**src/rtl/instr_fetch.sv**
```systemverilog
// Instruction fetch stage: owns the PC, issues one instruction-memory request at a
// time, buffers the returned word for decode and applies branch/jump redirects.
module instr_fetch #(
    parameter logic [31:0] RESET_PC = 32'h0000_0000
) (
    input  logic        clk_i,
    input  logic        rst_i,
    output logic        imem_req_o,
    output logic [31:0] imem_addr_o,
    input  logic        imem_rvalid_i,
    input  logic [31:0] imem_rdata_i,
    input  logic        redirect_valid_i,
    input  logic [31:0] redirect_pc_i,
    output logic        out_valid_o,
    input  logic        out_ready_i,
    output logic [31:0] out_pc_o,
    output logic [31:0] out_instr_o,
    output logic [6:0]  out_instr_type_o,
    output logic        fetch_err_o
);

    typedef enum logic [1:0] {
        ST_IDLE  = 2'b00,
        ST_FETCH = 2'b01,
        ST_HOLD  = 2'b10,
        ST_HALT  = 2'b11
    } state_e;

    localparam logic [31:0] NOP_INSTR = 32'h0000_0013;

    state_e      state_q, state_d;
    logic [31:0] pc_q, pc_d;
    logic [31:0] req_addr_q, req_addr_d;
    logic        kill_q, kill_d;
    logic        halt_pend_q, halt_pend_d;
    logic [31:0] out_pc_q, out_pc_d;
    logic [31:0] out_instr_q, out_instr_d;
    logic        fetch_err_q, fetch_err_d;
    logic        redir_ok_s;
    logic        redir_bad_s;

    assign redir_ok_s  = redirect_valid_i && (redirect_pc_i[1:0] == 2'b00);
    assign redir_bad_s = redirect_valid_i && (redirect_pc_i[1:0] != 2'b00);

    // State register and datapath registers, synchronous reset.
    always_ff @(posedge clk_i) begin
        if (rst_i) begin
            state_q     <= ST_IDLE;
            pc_q        <= RESET_PC;
            req_addr_q  <= RESET_PC;
            kill_q      <= 1'b0;
            halt_pend_q <= 1'b0;
            out_pc_q    <= RESET_PC;
            out_instr_q <= NOP_INSTR;
            fetch_err_q <= 1'b0;
        end else begin
            state_q     <= state_d;
            pc_q        <= pc_d;
            req_addr_q  <= req_addr_d;
            kill_q      <= kill_d;
            halt_pend_q <= halt_pend_d;
            out_pc_q    <= out_pc_d;
            out_instr_q <= out_instr_d;
            fetch_err_q <= fetch_err_d;
        end
    end

    // Next-state logic: fetch sequencing, redirect handling and stale-response discard.
    always_comb begin
        state_d     = state_q;
        pc_d        = pc_q;
        req_addr_d  = req_addr_q;
        kill_d      = kill_q;
        halt_pend_d = halt_pend_q;
        out_pc_d    = out_pc_q;
        out_instr_d = out_instr_q;
        fetch_err_d = fetch_err_q;

        case (state_q)
            ST_IDLE: begin
                state_d    = ST_FETCH;
                req_addr_d = pc_q;
            end
            ST_FETCH: begin
                // The request address never moves until the response arrives.
                if (redir_bad_s) begin
                    fetch_err_d = 1'b1;
                    if (imem_rvalid_i) begin
                        state_d = ST_HALT;
                    end else begin
                        kill_d      = 1'b1;
                        halt_pend_d = 1'b1;
                    end
                end else if (redir_ok_s) begin
                    pc_d = redirect_pc_i;
                    if (imem_rvalid_i) begin
                        req_addr_d = redirect_pc_i;
                        kill_d     = 1'b0;
                        if (halt_pend_q) begin
                            state_d = ST_HALT;
                        end else begin
                            state_d = ST_FETCH;
                        end
                    end else begin
                        kill_d = 1'b1;
                    end
                end else if (imem_rvalid_i) begin
                    if (kill_q) begin
                        kill_d = 1'b0;
                        if (halt_pend_q) begin
                            state_d = ST_HALT;
                        end else begin
                            req_addr_d = pc_q;
                        end
                    end else begin
                        out_pc_d    = req_addr_q;
                        out_instr_d = imem_rdata_i;
                        pc_d        = req_addr_q + 32'd4;
                        state_d     = ST_HOLD;
                    end
                end else begin
                    state_d = ST_FETCH;
                end
            end
            ST_HOLD: begin
                // A redirect wins over the handshake; any handshake this cycle still completes.
                if (redir_bad_s) begin
                    fetch_err_d = 1'b1;
                    state_d     = ST_HALT;
                end else if (redir_ok_s) begin
                    pc_d       = redirect_pc_i;
                    req_addr_d = redirect_pc_i;
                    state_d    = ST_FETCH;
                end else if (out_ready_i) begin
                    req_addr_d = pc_q;
                    state_d    = ST_FETCH;
                end else begin
                    state_d = ST_HOLD;
                end
            end
            ST_HALT: begin
                state_d = ST_HALT;
            end
            default: begin
                state_d = ST_IDLE;
            end
        endcase
    end

    assign imem_req_o       = (state_q == ST_FETCH);
    assign imem_addr_o      = req_addr_q;
    assign out_valid_o      = (state_q == ST_HOLD);
    assign out_pc_o         = out_pc_q;
    assign out_instr_o      = out_instr_q;
    assign out_instr_type_o = out_instr_q[6:0];
    assign fetch_err_o      = fetch_err_q;

endmodule

```
**config.mk**
```make
export PLATFORM = asap7
export DESIGN_NAME = instr_fetch
export DESIGN_NICKNAME = d
export VERILOG_FILES = /design/src/rtl/instr_fetch.sv
export SDC_FILE = /design/constraint.sdc
export NUM_CORES = 1
export LEC_CHECK = 0
export BUFFER_PORTS_ARGS = -buffer_cell BUFx2_ASAP7_75t_R
export CAP_MARGIN = 20
export CORE_AREA = 0.8 0.8 10.5 20.2
export CORNER = TC
export CTS_CLUSTER_DIAMETER = 15
export DETAILED_ROUTE_END_ITERATION = 7
export DIE_AREA = 0 0 11.3 21
export GPL_TIMING_DRIVEN = 0
export MAX_ROUTING_LAYER = M5
export PLACE_DENSITY = 0.91
export SETUP_SLACK_MARGIN = 15.0
export SYNTH_ARGS = -nofsm -noshare
export SYNTH_HDL_FRONTEND = slang
export SYNTH_SLANG_ARGS = --single-unit
```
**constraint.sdc**
```tcl
# times in ps, capacitances in fF
create_clock -name clk_i -period 545 [get_ports clk_i]
set_input_delay 109 -clock clk_i [delete_from_list [all_inputs] [get_ports clk_i]]
set_output_delay 109 -clock clk_i [all_outputs]
set_load 0.5 [all_outputs]
```
**asap7_excerpts/config.mk**
```make
# Some lines of asap7/config.mk
# A value set with ?= is a default, which the design's own settings replace.
export DONT_USE_CELLS          = *x1p*_ASAP7* *xp*_ASAP7*
export DONT_USE_CELLS          += SDF* ICG*
export MIN_ROUTING_LAYER       ?= M2
export MIN_CLK_ROUTING_LAYER   ?= M4
export MAX_ROUTING_LAYER       ?= M7
```
**asap7_excerpts/tech.lef**
```lef
# Some lines of asap7/lef/asap7_tech_1x_201209.lef
LAYER M1
  TYPE ROUTING ;
  DIRECTION VERTICAL ;
  PITCH 0.036 ;
  WIDTH 0.018 ;
END M1
LAYER M2
  TYPE ROUTING ;
  DIRECTION HORIZONTAL ;
  WIDTH 0.018 ;
  PITCH 0.045 0.036 ;
END M2
LAYER M3
  TYPE ROUTING ;
  DIRECTION VERTICAL ;
  PITCH 0.036 ;
  WIDTH 0.018 ;
END M3
LAYER M4
  TYPE ROUTING ;
  DIRECTION HORIZONTAL ;
  PITCH 0.048 ;
  WIDTH 0.024 ;
END M4
LAYER M5
  TYPE ROUTING ;
  DIRECTION VERTICAL ;
  PITCH 0.048 ;
  WIDTH 0.024 ;
END M5
LAYER M6
  TYPE ROUTING ;
  DIRECTION HORIZONTAL ;
  PITCH 0.064 ;
  WIDTH 0.032 ;
END M6
LAYER M7
  TYPE ROUTING ;
  DIRECTION VERTICAL ;
  PITCH 0.064 ;
  WIDTH 0.032 ;
  TYPE ROUTING ;
  DIRECTION VERTICAL ;
END M7
# Some lines of asap7/lef/asap7sc7p5t_28_R_1x_220121a.lef
SITE asap7sc7p5t
  CLASS CORE ;
  SIZE 0.054 BY 0.270 ;
END asap7sc7p5t
```
**asap7_excerpts/setRC.tcl**
```tcl
# Some lines of asap7/setRC.tcl
# Resistance in kohm and capacitance in fF, per um of wire. Final timing uses extracted values instead.
set_layer_rc -layer M2 -resistance 4.62311E-02 -capacitance 1.84542E-01
set_layer_rc -layer M3 -resistance 3.63251E-02 -capacitance 1.53955E-01
set_layer_rc -layer M4 -resistance 2.03083E-02 -capacitance 1.89434E-01
set_layer_rc -layer M5 -resistance 1.93005E-02 -capacitance 1.71593E-01
set_layer_rc -layer M6 -resistance 1.18619E-02 -capacitance 1.76146E-01
set_layer_rc -layer M7 -resistance 1.25311E-02 -capacitance 1.47030E-01
set_wire_rc -signal -resistance 3.23151E-02 -capacitance 1.73323E-01
set_wire_rc -clock -resistance 5.13971E-02 -capacitance 1.44549E-01
```
**asap7_excerpts/cells.lib**
```liberty
/* An excerpt, not the whole library; the values are those that the flow read. It holds, for a
   selection of cell families, the type with the most total area after synthesis (run 1). Some cells
   of the worst setup path after layout (run 1) are included. Some of that path's arcs have their
   delay table, with only the index points near the path's slews and loads. The other tables are
   samples, cut to their first index points. All files have the units and conditions of the first.
   Other cells, attributes and tables are omitted. */
/* asap7/lib/NLDM/asap7sc7p5t_INVBUF_RVT_TT_nldm_220122.lib.gz */
library (asap7sc7p5t_INVBUF_RVT_TT_nldm_211120) {
  delay_model : table_lookup;
  capacitive_load_unit (1,ff);
  leakage_power_unit : "1pW";
  time_unit : "1ps";
  voltage_unit : "1V";
  nom_temperature : 25;
  nom_voltage : 0.7;
  operating_conditions (PVT_0P7V_25C) {
    process : 1;
    temperature : 25;
    voltage : 0.7;
  }
  lu_table_template (delay_template_7x7_x1) {
    variable_1 : input_net_transition;
    variable_2 : total_output_net_capacitance;
  }
  cell (BUFx2_ASAP7_75t_R) {
    area : 0.0729;
    pin (Y) {
      direction : output;
      function : "A";
      timing () {
        related_pin : "A";
        timing_sense : positive_unate;
        timing_type : combinational;
        cell_fall (delay_template_7x7_x1) {
          index_1 ("10, 20, 40");
          index_2 ("1.44, 2.88");
          values ( \
            "20.1543, 23.2247", \
            "23.8343, 26.8191", \
            "30.2713, 33.4216" \
          );
        }
      }
    }
    pin (A) {
      direction : input;
      capacitance : 0.534279;
    }
  }
  cell (INVx1_ASAP7_75t_R) {
    area : 0.04374;
    leakage_power () {
      value : 51.1588;
    }
    pin (Y) {
      direction : output;
      function : "!A";
      timing () {
        related_pin : "A";
        timing_sense : negative_unate;
        timing_type : combinational;
        cell_fall (delay_template_7x7_x1) {
          index_1 ("10, 20, 40, 80");
          index_2 ("2.88, 5.76, 11.52");
          values ( \
            "14.8368, 24.1492, 42.761", \
            "18.4017, 27.697, 46.399", \
            "24.5832, 35.049, 53.655", \
            "33.1966, 47.1425, 68.0362" \
          );
        }
      }
    }
    pin (A) {
      direction : input;
      capacitance : 0.619928;
    }
  }
}
/* asap7/lib/NLDM/asap7sc7p5t_OA_RVT_TT_nldm_211120.lib.gz */
library (asap7sc7p5t_OA_RVT_TT_nldm_211120) {
  cell (OA211x2_ASAP7_75t_R) {
    area : 0.11664;
    leakage_power () {
      value : 158.446;
    }
    pin (Y) {
      direction : output;
      function : "(A1 * B * C) + (A2 * B * C)";
    }
    pin (A1) {
      direction : input;
      capacitance : 0.488092;
    }
    pin (A2) {
      direction : input;
      capacitance : 0.516908;
    }
    pin (B) {
      direction : input;
      capacitance : 0.393812;
    }
    pin (C) {
      direction : input;
      capacitance : 0.404454;
    }
  }
}
/* asap7/lib/NLDM/asap7sc7p5t_SEQ_RVT_TT_nldm_220123.lib */
library (asap7sc7p5t_SEQ_RVT_TT_nldm_220123) {
  lu_table_template (delay_template_7x7) {
    variable_1 : input_net_transition;
    variable_2 : total_output_net_capacitance;
  }
  power_lut_template (passive_power_template_7x1) {
    variable_1 : input_transition_time;
  }
  cell (DFFHQNx1_ASAP7_75t_R) {
    area : 0.2916;
    leakage_power () {
      value : 229.737;
    }
    pin (QN) {
      direction : output;
      function : "IQN";
      timing () {
        related_pin : "CLK";
        timing_sense : non_unate;
        timing_type : rising_edge;
        cell_rise (delay_template_7x7) {
          index_1 ("10, 20, 40");
          index_2 ("0.72, 1.44, 2.88");
          values ( \
            "48.6113, 53.4897, 61.4278", \
            "51.8696, 56.7494, 64.6866", \
            "57.2704, 62.1524, 70.0953" \
          );
        }
      }
    }
    pin (CLK) {
      direction : input;
      capacitance : 0.474736;
      internal_power () {
        when : "(!D * !QN)";
        fall_power (passive_power_template_7x1) {
          index_1 ("5, 10");
          values ( \
            "0.573837, 0.570405" \
          );
        }
      }
    }
    pin (D) {
      direction : input;
      capacitance : 0.558822;
    }
    ff (IQN,IQNN) {
      clocked_on : "CLK";
      next_state : "!D";
    }
  }
}
/* asap7/lib/NLDM/asap7sc7p5t_SIMPLE_RVT_TT_nldm_211120.lib.gz */
library (asap7sc7p5t_SIMPLE_RVT_TT_nldm_211120) {
  lu_table_template (delay_template_7x7_x1) {
    variable_1 : input_net_transition;
    variable_2 : total_output_net_capacitance;
  }
  cell (AND2x2_ASAP7_75t_R) {
    area : 0.08748;
    pin (Y) {
      direction : output;
      function : "(A * B)";
      timing () {
        related_pin : "A";
        timing_sense : positive_unate;
        timing_type : combinational;
        cell_fall (delay_template_7x7_x1) {
          index_1 ("10, 20, 40");
          index_2 ("1.44, 2.88, 5.76");
          values ( \
            "21.725, 24.9537, 30.1952", \
            "25.4196, 28.5315, 33.8085", \
            "32.0602, 35.2617, 40.5906" \
          );
        }
      }
    }
    pin (A) {
      direction : input;
      capacitance : 0.483326;
    }
    pin (B) {
      direction : input;
      capacitance : 0.526322;
    }
  }
  cell (NAND2x1_ASAP7_75t_R) {
    area : 0.08748;
    leakage_power () {
      value : 91.2355;
    }
    pin (Y) {
      direction : output;
      function : "(!A) + (!B)";
    }
    pin (A) {
      direction : input;
      capacitance : 0.990183;
    }
    pin (B) {
      direction : input;
      capacitance : 0.990331;
    }
  }
}
```
The excerpt's cells in the synthesized netlist (run 1):

Instances and area
* DFFHQNx1: number 133, total area 38.783 um2
* OA211x2: number 107, total area 12.480 um2
* INVx1: number 116, total area 5.074 um2
* NAND2x1: number 51, total area 4.461 um2
* BUFx2: number 61, total area 4.447 um2
* AND2x2: number 38, total area 3.324 um2
* types not in the excerpt (29): number 278, total area 31.128 um2
* total: number 784, total area 99.698 um2

Worst setup path after layout (run 1), arc by arc:

With extracted wires. A load is pins plus wire; the timer also models wire resistance, so a delay can differ from the table's value at that load.

* path kind: reg2out
* launch clock arrival: 85.6 ps

Arc by arc
* DFFHQNx1: pins CLK to QN, transitions rise to rise, input wire delay 0.0 ps, input slew 16.2 ps, load 0.69 fF, cell delay 50.4 ps, output arrival 136.0 ps
* BUFx3: pins A to Y, transitions rise to rise, input wire delay 0.0 ps, input slew 17.2 ps, load 6.64 fF, cell delay 26.9 ps, output arrival 163.0 ps
* INVx1: pins A to Y, transitions rise to fall, input wire delay 0.9 ps, input slew 24.5 ps, load 3.08 fF, cell delay 20.4 ps, output arrival 184.3 ps
* AND2x2: pins A to Y, transitions fall to fall, input wire delay 0.2 ps, input slew 26.1 ps, load 3.67 fF, cell delay 31.9 ps, output arrival 216.4 ps
* BUFx2: pins A to Y, transitions fall to fall, input wire delay 0.2 ps, input slew 17.9 ps, load 1.05 fF, cell delay 22.2 ps, output arrival 238.8 ps

* arrival time: 239.0 ps
* required time: 436.0 ps
* setup slack: 197.0 ps

==> metrics.log, run 1 <==
INFO  metric status = finished, final reports clean
INFO  metric hpwl_reported_at_the_end_of_detailed_placement = just under 2000 um
INFO  metric detail_route.drc_violations = 0
INFO  metric worst_skew_late_latency = 86 ps
INFO  metric synth_top_area_cell = DFFHQNx1_ASAP7_75t_R
INFO  metric layout.cells.most_common = BUFx2_ASAP7_75t_R
INFO  metric global_route_wire_length_before_repair = 3840 um
INFO  metric synth.area.top_cells = DFFHQNx1_ASAP7_75t_R, OA211x2_ASAP7_75t_R, INVx1_ASAP7_75t_R
INFO  metric ys.warnings.count = 1
INFO  metric insertedDiodeCount = 0
INFO  metric antenna_violating_nets_post_route = 0
INFO  metric fin_worst_hold_slack = 47.9 ps
INFO  metric drt_iter0_drc = 234
INFO  metric detail_route.wirelength = 2520 um
INFO  metric finalMaxSlewViolations = 0
INFO  metric nNetsFinal = roughly 1,000
INFO  metric synth_fp_nets = ~850
INFO  metric hold_buffers = 0
INFO  metric fp.dieH = 21 um
INFO  metric post-route-util = 0.663
INFO  metric io_count = between 150 and 200
INFO  metric design_power_total = approximately 890 uW
INFO  metric cts_sinks = 133
INFO  metric post_cts.repair.setup_buffers = 0
INFO  metric buffer_ports.inserted = 173
INFO  metric yosysUniqueCellTypes = 35
INFO  metric worst-setup-path-type = flip-flop to primary output
INFO  metric die-width = 11.3 um
INFO  metric max-slew-margin-rel = 0.757
INFO  metric holdCritPathClass = input port to flip-flop
INFO  metric yosys.area.top_type_share = 0.389
INFO  metric worstMarginPinSlew = 77.7 ps
INFO  metric avgSynthCellArea = 0.127 um2
INFO  metric dieArea = about 240 um2
INFO  metric share_of_cells_above_drive_strength_1 = 0.498
INFO  metric ys_ff_latch = 133
INFO  metric cp-end-kind = primary output
INFO  metric gpl.final_weighted_congestion = 0.662
INFO  metric fmaxAchievable = between 2 and 3 GHz
INFO  metric crit_arrival = about 240 ps
INFO  metric floorplan.rows = 71
INFO  metric first_global_vias = 7,841
INFO  metric cp-start-kind = flip-flop
INFO  metric tritoncts = done
INFO  metric required = 436 ps
INFO  metric synth_seq_area_share = 0.389
INFO  metric synth_cells = 784
INFO  metric path_clk_slew = 16 ps
INFO  metric via_count = 7,985
INFO  metric start_util = 0.538
INFO  metric post_cts_resize_count = 0
INFO  metric power_per_cell_area = 7260 nW/um2
INFO  metric mostFrequentLayoutCells = BUFx2_ASAP7_75t_R, DFFHQNx1_ASAP7_75t_R, INVx1_ASAP7_75t_R
INFO  metric setup_violations = 0
INFO  metric fin_crit_sh = 0.638
INFO  metric final_period_minus_worst_setup_slack = around 350 ps
INFO  metric grt_start_max_net_pins = 17
INFO  metric finClkSkew = approximately 5.5 ps
INFO  metric cts_inserted_buffers = 17
INFO  metric cts_root_buffer = BUFx4_ASAP7_75t_R
INFO  metric drv.max_cap_violation_count = 0
INFO  metric rsz0062_at_grt = no
INFO  metric netlist_area = 99.7 um2
INFO  metric clock_tree.htree_level_count = 4
INFO  metric max-clock-path-buffers = 2
INFO  metric wl_per_cell = 2.23 um
INFO  metric report.final.hold_viol_count = 0
INFO  metric core-area = 185 um2
INFO  metric static-leakage-power = 115 nW
INFO  metric grt-ovfl-total = 0
INFO  metric placed_cells_incl_taps = 1,099
INFO  metric layout-area-overhead-vs-synth = 23.1%
INFO  metric ir_worst_vdd = roughly 2.6 mV
INFO  metric viasPerCell = 7.07
INFO  metric grt_use_total = 0.171
INFO  metric critical_path_peak_fanout = 8
INFO  metric drt_first_pass_iters = 4
INFO  metric finalSetupTns = 0 ps
INFO  metric final_cell_count_no_fill = 1,129
[cells in the mapped netlist]
| cell type | count |
|---|---|
| OR3x2_ASAP7_75t_R | 1 |
| XNOR2x1_ASAP7_75t_R | 2 |
| AO211x2_ASAP7_75t_R | 2 |
| NOR3x1_ASAP7_75t_R | 3 |
| AND3x1_ASAP7_75t_R | 10 |
| OAI21x1_ASAP7_75t_R | 10 |
| INVx1_ASAP7_75t_R | 116 |
| AO22x1_ASAP7_75t_R | 2 |
| OAI22x1_ASAP7_75t_R | 1 |
| AOI221x1_ASAP7_75t_R | 7 |
| XNOR2x2_ASAP7_75t_R | 9 |
| OA31x2_ASAP7_75t_R | 3 |
| OA211x2_ASAP7_75t_R | 107 |
| AO221x1_ASAP7_75t_R | 11 |
| AOI22x1_ASAP7_75t_R | 3 |
| AO21x1_ASAP7_75t_R | 19 |
| NAND3x1_ASAP7_75t_R | 1 |
| XOR2x1_ASAP7_75t_R | 1 |
| NOR2x1_ASAP7_75t_R | 32 |
| BUFx3_ASAP7_75t_R | 10 |
| AND4x1_ASAP7_75t_R | 3 |
| BUFx2_ASAP7_75t_R | 61 |
| INVx2_ASAP7_75t_R | 1 |
| BUFx12f_ASAP7_75t_R | 1 |
| OR4x1_ASAP7_75t_R | 42 |
| OR5x1_ASAP7_75t_R | 4 |
| AND2x2_ASAP7_75t_R | 38 |
| AOI211x1_ASAP7_75t_R | 14 |
| OR3x1_ASAP7_75t_R | 15 |
| AO32x1_ASAP7_75t_R | 1 |
| AOI21x1_ASAP7_75t_R | 14 |
| DFFHQNx1_ASAP7_75t_R | 133 |
| OR2x2_ASAP7_75t_R | 39 |
| OA21x2_ASAP7_75t_R | 17 |
| NAND2x1_ASAP7_75t_R | 51 |
[power by group]
part	leakage [nW]	total (mW)	switching [mW]	internal (mW)
clock	9.49	0.356	0.117	0.239
sequential	29.7	0.355	0.0217	0.333
combinational	76.2	0.181	0.0866	0.0939
total	115	0.892	0.226	0.666
[cell type report]
cell class                 instances  area, um2
timing repair buffer             173       12.6
multi-input combinational        462       50.2
tap                              142       4.14
sequential                       133       38.8
fill                             915       62.5
clock buffer                      29       6.23
clock inverter                     1      0.102
inverter                         117       5.13
buffer                            72       5.58
[worst paths after layout]
kind / slack, ps / endpoint / cells after the start / start
setup / recovery: 197 / imem_req_o / 4 / state_q[0]
hold reg to reg: 60 / pc_q[7] / 1 / pc_q[7]
setup reg to reg: 226 / pc_q[19] / 7 / imem_addr_o[5]
hold / removal: 48 / pc_q[14] / 3 / redirect_pc_i[14]
[metal layers]
metal,GRT usage,wire [um],part of all wire
M7,-,0,0
M6,-,0,0
M5,0.0639,180,0.071
M4,0.0331,233,0.092
M3,0.302,1360,0.54
M2,0.233,747,0.30
[through the flow]
stage | setup WS, ps | cell area (um2)
after floorplan | 220 | 99.7
after global placement | 164 | 116
after detailed placement | 164 | 116
after CTS | 197 | 123
after global routing | 187 | 123
final | 197 | 123
[critical path, cell delays in order (launching register included)]
cell	delay (ps)
DFFHQNx1_ASAP7_75t_R	50
BUFx3_ASAP7_75t_R	27
INVx1_ASAP7_75t_R	20
AND2x2_ASAP7_75t_R	32
BUFx2_ASAP7_75t_R	22
[kinds of logic (layout without fill, tap and decap cells)]
family                    after synthesis  in the layout  share of synthesized area
AOI/OAI and AO/OA                     211            211                      0.263
xor gates and xnor gates               12             12                     0.0197
DFF                                   133            133                      0.389
and+or+nand+nor                       239            239                      0.221
buffers and inverters                 189            392                      0.107
[registers in the layout (all words and copies together) (netlist names)]
name	cells
imem_addr_o	32
out_instr_o	32
out_pc_o	32
pc_q	32
state_q	2
fetch_err_o	1
halt_pend_q	1
kill_q	1
No activity file was read; power rests on OpenSTA's default activity.
==> run 2, diff against run 1 <==
clock period = 321 ps   (was 545 ps; I/O delays follow)
==> run 2 against run 1 <==
Cell count increased by 1.2%. Sequential power is 69% higher. Wire length up 1.3%. Setup slack worse by 180 ps. Critical path type is now flip-flop to flip-flop. Largest cell class unchanged.
==> metrics.log, run 2 (synthesized netlist as in run 1, its figures left out) <==
INFO  metric status = finished, final reports clean
INFO  metric ff2ff_path_depth = 7 (unchanged)
INFO  metric cts_root_buffer = BUFx4_ASAP7_75t_R
INFO  metric required = 390 ps (-46 ps)
INFO  metric r2r-end = pc_q[13]
INFO  metric cts_sinks = 133 (unchanged)
INFO  metric cts_inserted_buffers = 17 (unchanged)
INFO  metric final_critical_path_setup_slack = 12.7 ps (-184 ps)
INFO  metric die-width = 11.3 um (unchanged)
INFO  metric max-slew-margin-rel = 0.749 (-0.00800)
INFO  metric finalMaxSlewViolations = 0 (unchanged)
INFO  metric drt_first_pass_iters = 4 (unchanged)
INFO  metric post-route-cell-area = 124 um2 (+1.1%)
INFO  metric gpl.final_weighted_congestion = 0.662 (unchanged)
INFO  metric m4_length = 239 um (+2.6%)
INFO  metric hold_path_end = pc_q[20]
INFO  metric worstMarginPinSlew = 80.3 ps (+2.56 ps)
INFO  metric max-clock-path-buffers = 2 (unchanged)
INFO  metric worst-setup-path-type = flip-flop to flip-flop
INFO  metric cpMaxStageDelayCell = DFFHQNx1_ASAP7_75t_R
INFO  metric power.share.switching = 0.253 (about the same)
INFO  metric filler_cell_count = 902 (-1.4%)
INFO  metric fin_crit_sh = 0.960
INFO  metric share_clk_of_total_power = 0.397 (-0.003)
INFO  metric reg2reg_slack = 13 ps (-213 ps)
INFO  metric cp-end-kind = flip-flop
INFO  metric report.final.hold_viol_count = 0 (unchanged)
INFO  metric dr_wl_m3 = 1380 um (+1.8%)
INFO  metric post-place-ws = -15.0 ps (-179 ps)
INFO  metric setup_violations = 0 (unchanged)
INFO  metric combinationalPowerShare = 0.208 (+0.005)
INFO  metric holdCritPathClass = input port to flip-flop
INFO  metric finClkSkew = 5.70 ps (+0.182 ps)
INFO  metric timing.hold.worst_path_depth = 3 (unchanged)
INFO  metric viasPerCell = 7.06 (-0.11%)
INFO  metric crit_path_cell_trace = OR5x1, BUFx3, OR3x2, BUFx4, AO21x1, OA211x2, AOI211x1
INFO  metric internal_power = 1.14 mW (+71%)
INFO  metric antenna_violating_nets_post_route = 0 (unchanged)
INFO  metric power_switching = 385 uW (+71%)
INFO  metric path_clk_slew = 16 ps (about the same)
INFO  metric final_period_minus_worst_setup_slack = 308 ps
INFO  metric critical_path_peak_fanout = 7 (-1)
INFO  metric crit_arrival = 377 ps (+138 ps)
INFO  metric fmaxAchievable = between 3 and 4 GHz
INFO  metric finalSetupTns = 0 ps (unchanged)
INFO  metric floorplan.rows = 71 (unchanged)
INFO  metric multi_input_comb_area = 50.2 um2 (unchanged)
INFO  metric via_count = 8,075 (+1.1%)
INFO  metric insertedDiodeCount = 0 (unchanged)
INFO  metric io_count = 175 (unchanged)
INFO  metric grt-ovfl-total = 0 (unchanged)
INFO  metric wirelength_m2 = 755 um (+1.1%)
INFO  metric layout-area-overhead-vs-synth = 24.5%
INFO  metric cp-start-kind = flip-flop
INFO  metric dpl_cell_area = 116 um2 (unchanged)
INFO  metric ir_worst_vdd = 4.49 mV (+71%)
INFO  metric core-area = 185 um2 (unchanged)
INFO  metric fp.dieH = 21 um (unchanged)
INFO  metric worst_skew_late_latency = 87 ps (about the same)
INFO  metric seq_power_share = 0.395 (-0.003)
INFO  metric drv.max_cap_violation_count = 0 (unchanged)
INFO  metric detail_route.wirelength = 2560 um (+1.3%)
INFO  metric first_global_vias = 7,865 (+0.31%)
INFO  metric min-delay-start = redirect_pc_i[20]
INFO  metric layout.cells.most_common = BUFx2_ASAP7_75t_R
INFO  metric mostFrequentLayoutCells = BUFx2_ASAP7_75t_R, DFFHQNx1_ASAP7_75t_R, INVx1_ASAP7_75t_R
INFO  metric dieArea = 237 um2 (unchanged)
INFO  metric tritoncts = done
INFO  metric drt_iter0_drc = 187 (-20%)
INFO  metric start_util = 0.538 (unchanged)
INFO  metric grt_start_max_net_pins = 17 (unchanged)
INFO  metric critical_path.max_stage_delay = 55 ps (+5 ps)
INFO  metric wl_per_cell = 2.24 um (+0.11%)
INFO  metric hpwl_reported_at_the_end_of_detailed_placement = 1930 um (unchanged)
INFO  metric fin_worst_hold_slack = 9.58 ps (-38.3 ps)
INFO  metric global_route_wire_length_before_repair = 3850 um (+0.29%)
INFO  metric rsz0062_at_grt = yes
INFO  metric clock_tree.htree_level_count = 4 (unchanged)
INFO  metric share_of_cells_above_drive_strength_1 = 0.507 (+0.00901)
INFO  metric register_area = 38.8 um2 (unchanged)
INFO  metric nNetsFinal = 1,059 (+1.3%)
INFO  metric detail_route.drc_violations = 0 (unchanged)
INFO  metric power_per_cell_area = 12,300 nW/um2 (+69%)
INFO  metric timing.rr.start = imem_addr_o[5]
INFO  metric grt_use_total = 0.171 (+0.000390)
INFO  metric buffer_ports.inserted = 173 (unchanged)
INFO  metric static-leakage-power = 118 nW (+2.2%)
INFO  metric post-route-util = 0.670 (+0.00716)
run 2: cell types whose count changed in the layout (fill, tap and decap cells not counted), sizes merged:
cell	previous run	this run
BUF	274	288
run 2: worst max-delay path: cells and delay by family, from the launching register on:
kind	cells	cell delay, ps
DFF	1	55
buffers and inverters	2	66
AOI/OAI and AO/OA	3	68
and+or+nand+nor	2	101
run 2: power by group through the flow:
stage               Combinational (mW)  Clock [mW]  Sequential [mW]
finish                           0.316       0.604            0.601
global route                     0.329       0.623            0.602
CTS                              0.310       0.606            0.601
detailed placement               0.304           0            0.616
global placement                 0.301           0            0.615
floorplan                        0.218           0            0.611
run 2: what timing repair did:
item                                   in CTS  in global routing
pin swaps                                   1                  4
gates resized for setup                     1                  5
hold buffers                                1                  0
gates cloned                                0                  1
endpoints found under the hold margin       1                  0
setup buffers                               4                  8
setup endpoints to repair                  10                 31
run 2: cell type report:
cell class	instances	share of cell area
Buffer	72	0.0456
Clock buffer	29	0.0502
Clock inverter	1	0.000822
Sequential cell	133	0.312
Multi-Input combinational cell	462	0.404
Inverter	117	0.0416
Timing Repair Buffer	187	0.111
Tap cell	142	0.0334
run 2: worst max-delay path by stage:
stage | start | to | slack [ps] | depth (start not counted)
after CTS | imem_addr_o[4] | pc_q[19] | 15 | 7
after global routing | state_q[0] | imem_addr_o[4] | 11 | 8
after detailed placement | imem_rvalid_i | pc_q[26] | -15 | 7
final | imem_addr_o[5] | pc_q[13] | 13 | 7
after floorplan | imem_addr_o[5] | pc_q[19] | 32 | 7
after global placement | redirect_pc_i[1] | imem_addr_o[22] | -15 | 8
run 2: through the flow:
step,power [mW],std cells
after CTS,1.52,1134
after global placement,0.916,1099
after global routing,1.55,1143
final,1.52,1143
after floorplan,0.829,784
after detailed placement,0.920,1099
run 2: metal layers:
layer / vias up / global-route usage / part of all wire
M7: - / - / 0
M6: 0 / - / 0
M5: 0 / 0.0639 / 0.068
M4: 160 / 0.0325 / 0.094
M3: 600 / 0.303 / 0.54
M2: 4223 / 0.234 / 0.30
M1: 3092 / - / -
==> run 3, diff against run 2 <==
CAP_MARGIN = 40   (was 20)
CORE_AREA = 2.5 2.5 12.2 21.9   (was 0.8 0.8 10.5 20.2)
DIE_AREA = 0 0 14.7 24.4   (was 0 0 11.3 21)
REMOVE_ABC_BUFFERS = 1   (was unset)
==> run 3 against run 2 <==
Via count down 1.7%. Core utilization up 0.53 points. Combinational power up 1%. Register-to-register slack about the same. Non-clock buffer count down 44. Power down 2.8%.
==> metrics.log, run 3 (synthesized netlist as in run 1, its figures left out) <==
INFO  metric status = finished, final reports clean
INFO  metric fin_worst_hold_slack = 3.26 ps (-6.32 ps)
INFO  metric internal_power = 1.09 mW (-4.2%)
INFO  metric power.share.switching = 0.264 (+0.0101)
INFO  metric dr_wl_m3 = 1350 um (-2.5%)
INFO  metric power_switching = 389 uW (+1.0%)
INFO  metric fp.dieH = 24.4 um (+16%)
INFO  metric setup_violations = 0 (unchanged)
INFO  metric drv.max_cap_violation_count = 0 (unchanged)
INFO  metric report.final.hold_viol_count = 0 (unchanged)
INFO  metric hpwl_reported_at_the_end_of_detailed_placement = 1910 um (-1.3%)
INFO  metric crit_arrival = 371 ps (-6 ps)
INFO  metric start_util = 0.541 (+0.00302)
INFO  metric tritoncts = done
INFO  metric share_clk_of_total_power = 0.374 (-0.023)
INFO  metric crit_path_cell_trace = OR5x2, OR3x2, BUFx6f, OR3x1, AO221x1, AOI221x1
INFO  metric mostFrequentLayoutCells = BUFx2_ASAP7_75t_R, DFFHQNx1_ASAP7_75t_R, INVx1_ASAP7_75t_R
INFO  metric clock_tree.htree_level_count = 4 (unchanged)
INFO  metric design_power_total = 1.48 mW (-2.8%)
INFO  metric nNetsFinal = 1,021 (-3.6%)
INFO  metric seq_power_share = 0.409 (+0.014)
INFO  metric max-clock-path-buffers = 2 (unchanged)
INFO  metric power_per_cell_area = 11,900 nW/um2 (-3.1%)
INFO  metric filler_cell_count = 882 (-2.2%)
INFO  metric gpl.final_weighted_congestion = 0.595 (-10%)
INFO  metric wirelength_m2 = 834 um (+10%)
INFO  metric first_global_vias = 7,214 (-8.3%)
INFO  metric cp-start-kind = flip-flop
INFO  metric io_count = 175 (unchanged)
INFO  metric layout-area-overhead-vs-synth = 24.8%
INFO  metric detail_route.drc_violations = 0 (unchanged)
INFO  metric rsz0062_at_grt = yes
INFO  metric cts_inserted_buffers = 17 (unchanged)
INFO  metric dpl_cell_area = 114 um2 (-1.7%)
INFO  metric dieArea = 359 um2 (+51%)
INFO  metric grt-ovfl-total = 0 (unchanged)
INFO  metric finalSetupTns = 0 ps (unchanged)
INFO  metric holdCritPathClass = input port to flip-flop
INFO  metric worst-setup-path-type = flip-flop to flip-flop
INFO  metric max-slew-margin-rel = 0.398 (-0.351)
INFO  metric cpLargestDelayFamily = simple AND/OR/NAND/NOR gates
INFO  metric cpMaxStageDelayCell = OR5x2_ASAP7_75t_R
INFO  metric critical_path_peak_fanout = 5 (-2)
INFO  metric post-route-util = 0.675 (+0.00527)
INFO  metric cp-end-kind = flip-flop
INFO  metric final_period_minus_worst_setup_slack = 307 ps (-0.800 ps)
INFO  metric post-route-cell-area = 124 um2 (+0.22%)
INFO  metric cts_root_buffer = BUFx4_ASAP7_75t_R
INFO  metric fin_crit_sh = 0.958 (-0.00249)
INFO  metric global_route_wire_length_before_repair = 4000 um (+4.0%)
INFO  metric core-area = 184 um2 (-0.56%)
INFO  metric detail_route.wirelength = 2700 um (+5.7%)
INFO  metric viasPerCell = 7.17 (+1.5%)
INFO  metric die-width = 14.7 um (+30%)
INFO  metric cts_sinks = 133 (unchanged)
INFO  metric insertedDiodeCount = 0 (unchanged)
INFO  metric critical_path.max_stage_delay = 66 ps (+11 ps)
INFO  metric fmaxAchievable = 3.25 GHz (+0.26%)
INFO  metric drt_first_pass_iters = 5 (+1)
INFO  metric grt_start_max_net_pins = 48 (+31)
INFO  metric via_count = 7,934 (-1.7%)
INFO  metric share_of_cells_above_drive_strength_1 = 0.503 (-0.00438)
INFO  metric finalMaxSlewViolations = 0 (unchanged)
INFO  metric path_clk_slew = 18 ps (+2 ps)
INFO  metric wl_per_cell = 2.44 um (+9.2%)
INFO  metric worst_skew_late_latency = 87 ps (about the same)
INFO  metric antenna_violating_nets_post_route = 0 (unchanged)
INFO  metric m4_length = 340 um (+42%)
INFO  metric combinationalPowerShare = 0.217 (+0.009)
INFO  metric layout.cells.most_common = BUFx2_ASAP7_75t_R
INFO  metric drt_iter0_drc = 190 (+1.6%)
INFO  metric grt_use_total = 0.115 (-0.0566)
INFO  metric finClkSkew = 7.22 ps (+1.53 ps)
INFO  metric cp_num_buf_inv = 1 (-1)
INFO  metric floorplan.rows = 71 (unchanged)
INFO  metric worstMarginPinSlew = 193 ps (+112 ps)
INFO  metric ir_worst_vdd = 5.26 mV (+17%)
INFO  metric required = 385 ps (-5 ps)
INFO  metric static-leakage-power = 122 nW (+3.0%)
INFO  metric buffer_ports.inserted = 174 (+0.58%)
==> run 3: area by class of cell <==
cell class,instances,area [um2],share of cell area
clock buffers,28,5.47,0.0440
clock inverters,3,0.248,0.00199
inverters,117,5.18,0.0416
multi-input cells,468,51.7,0.416
flip-flops and latches,133,38.8,0.312
well taps,142,4.14,0.0333
repair buffers,215,18.8,0.151
==> run 3: tightest hold or removal path, cell delays in order <==
cell	delay (ps)
BUFx2_ASAP7_75t_R	17
AOI22x1_ASAP7_75t_R	11
AOI21x1_ASAP7_75t_R	9
==> run 3: stage by stage <==
| step | setup slack [ps] | cells |
|---|---|---|
| 3_3_place_gp | -319 | 1028 |
| 6_report | 13.5 | 1106 |
| 5_1_grt | 7.32 | 1106 |
| 4_1_cts | 6.69 | 1100 |
| 3_5_place_dp | -142 | 1045 |
| 2_1_floorplan | -213 | 712 |
==> run 3: power by group through the flow <==
stage | registers (mW) | logic, mW | clock network [mW]
CTS | 0.604 | 0.315 | 0.555
floorplan | 0.613 | 0.202 | 0
global route | 0.606 | 0.338 | 0.571
global placement | 0.619 | 0.291 | 0
finish | 0.605 | 0.320 | 0.553
detailed placement | 0.619 | 0.298 | 0
==> run 3: what timing repair did <==
| action | in CTS | in global routing |
|---|---|---|
| pin swaps | 8 | 5 |
| resized for setup | 14 | 12 |
| hold endpoints to repair | 0 | 0 |
| setup buffers | 21 | 3 |
| gates cloned | 3 | 3 |
| setup endpoints to repair | 122 | 81 |
| hold buffers | 0 | 0 |
==> run 3: per-layer routing <==
metal | GRT usage | vias up | share of wire
M4 | 0.0406 | 140 | 0.13
M2 | 0.165 | 4188 | 0.31
M6 | - | 0 | 0
M3 | 0.181 | 581 | 0.50
M7 | - | - | 0
M5 | 0.0424 | 0 | 0.065
M1 | - | 3025 | -
==> run 3: path summary, 6_finish.rpt <==
| kind | from | to | slack, ps | cells after the start |
|---|---|---|---|---|
| worst min register to register | pc_q[3] | pc_q[3] | 61 | 1 |
| worst min-delay path | redirect_pc_i[14] | pc_q[14] | 3 | 3 |
| worst max register to register | imem_addr_o[3] | pc_q[20] | 14 | 6 |
| worst max-delay path | imem_addr_o[3] | pc_q[20] | 14 | 6 |
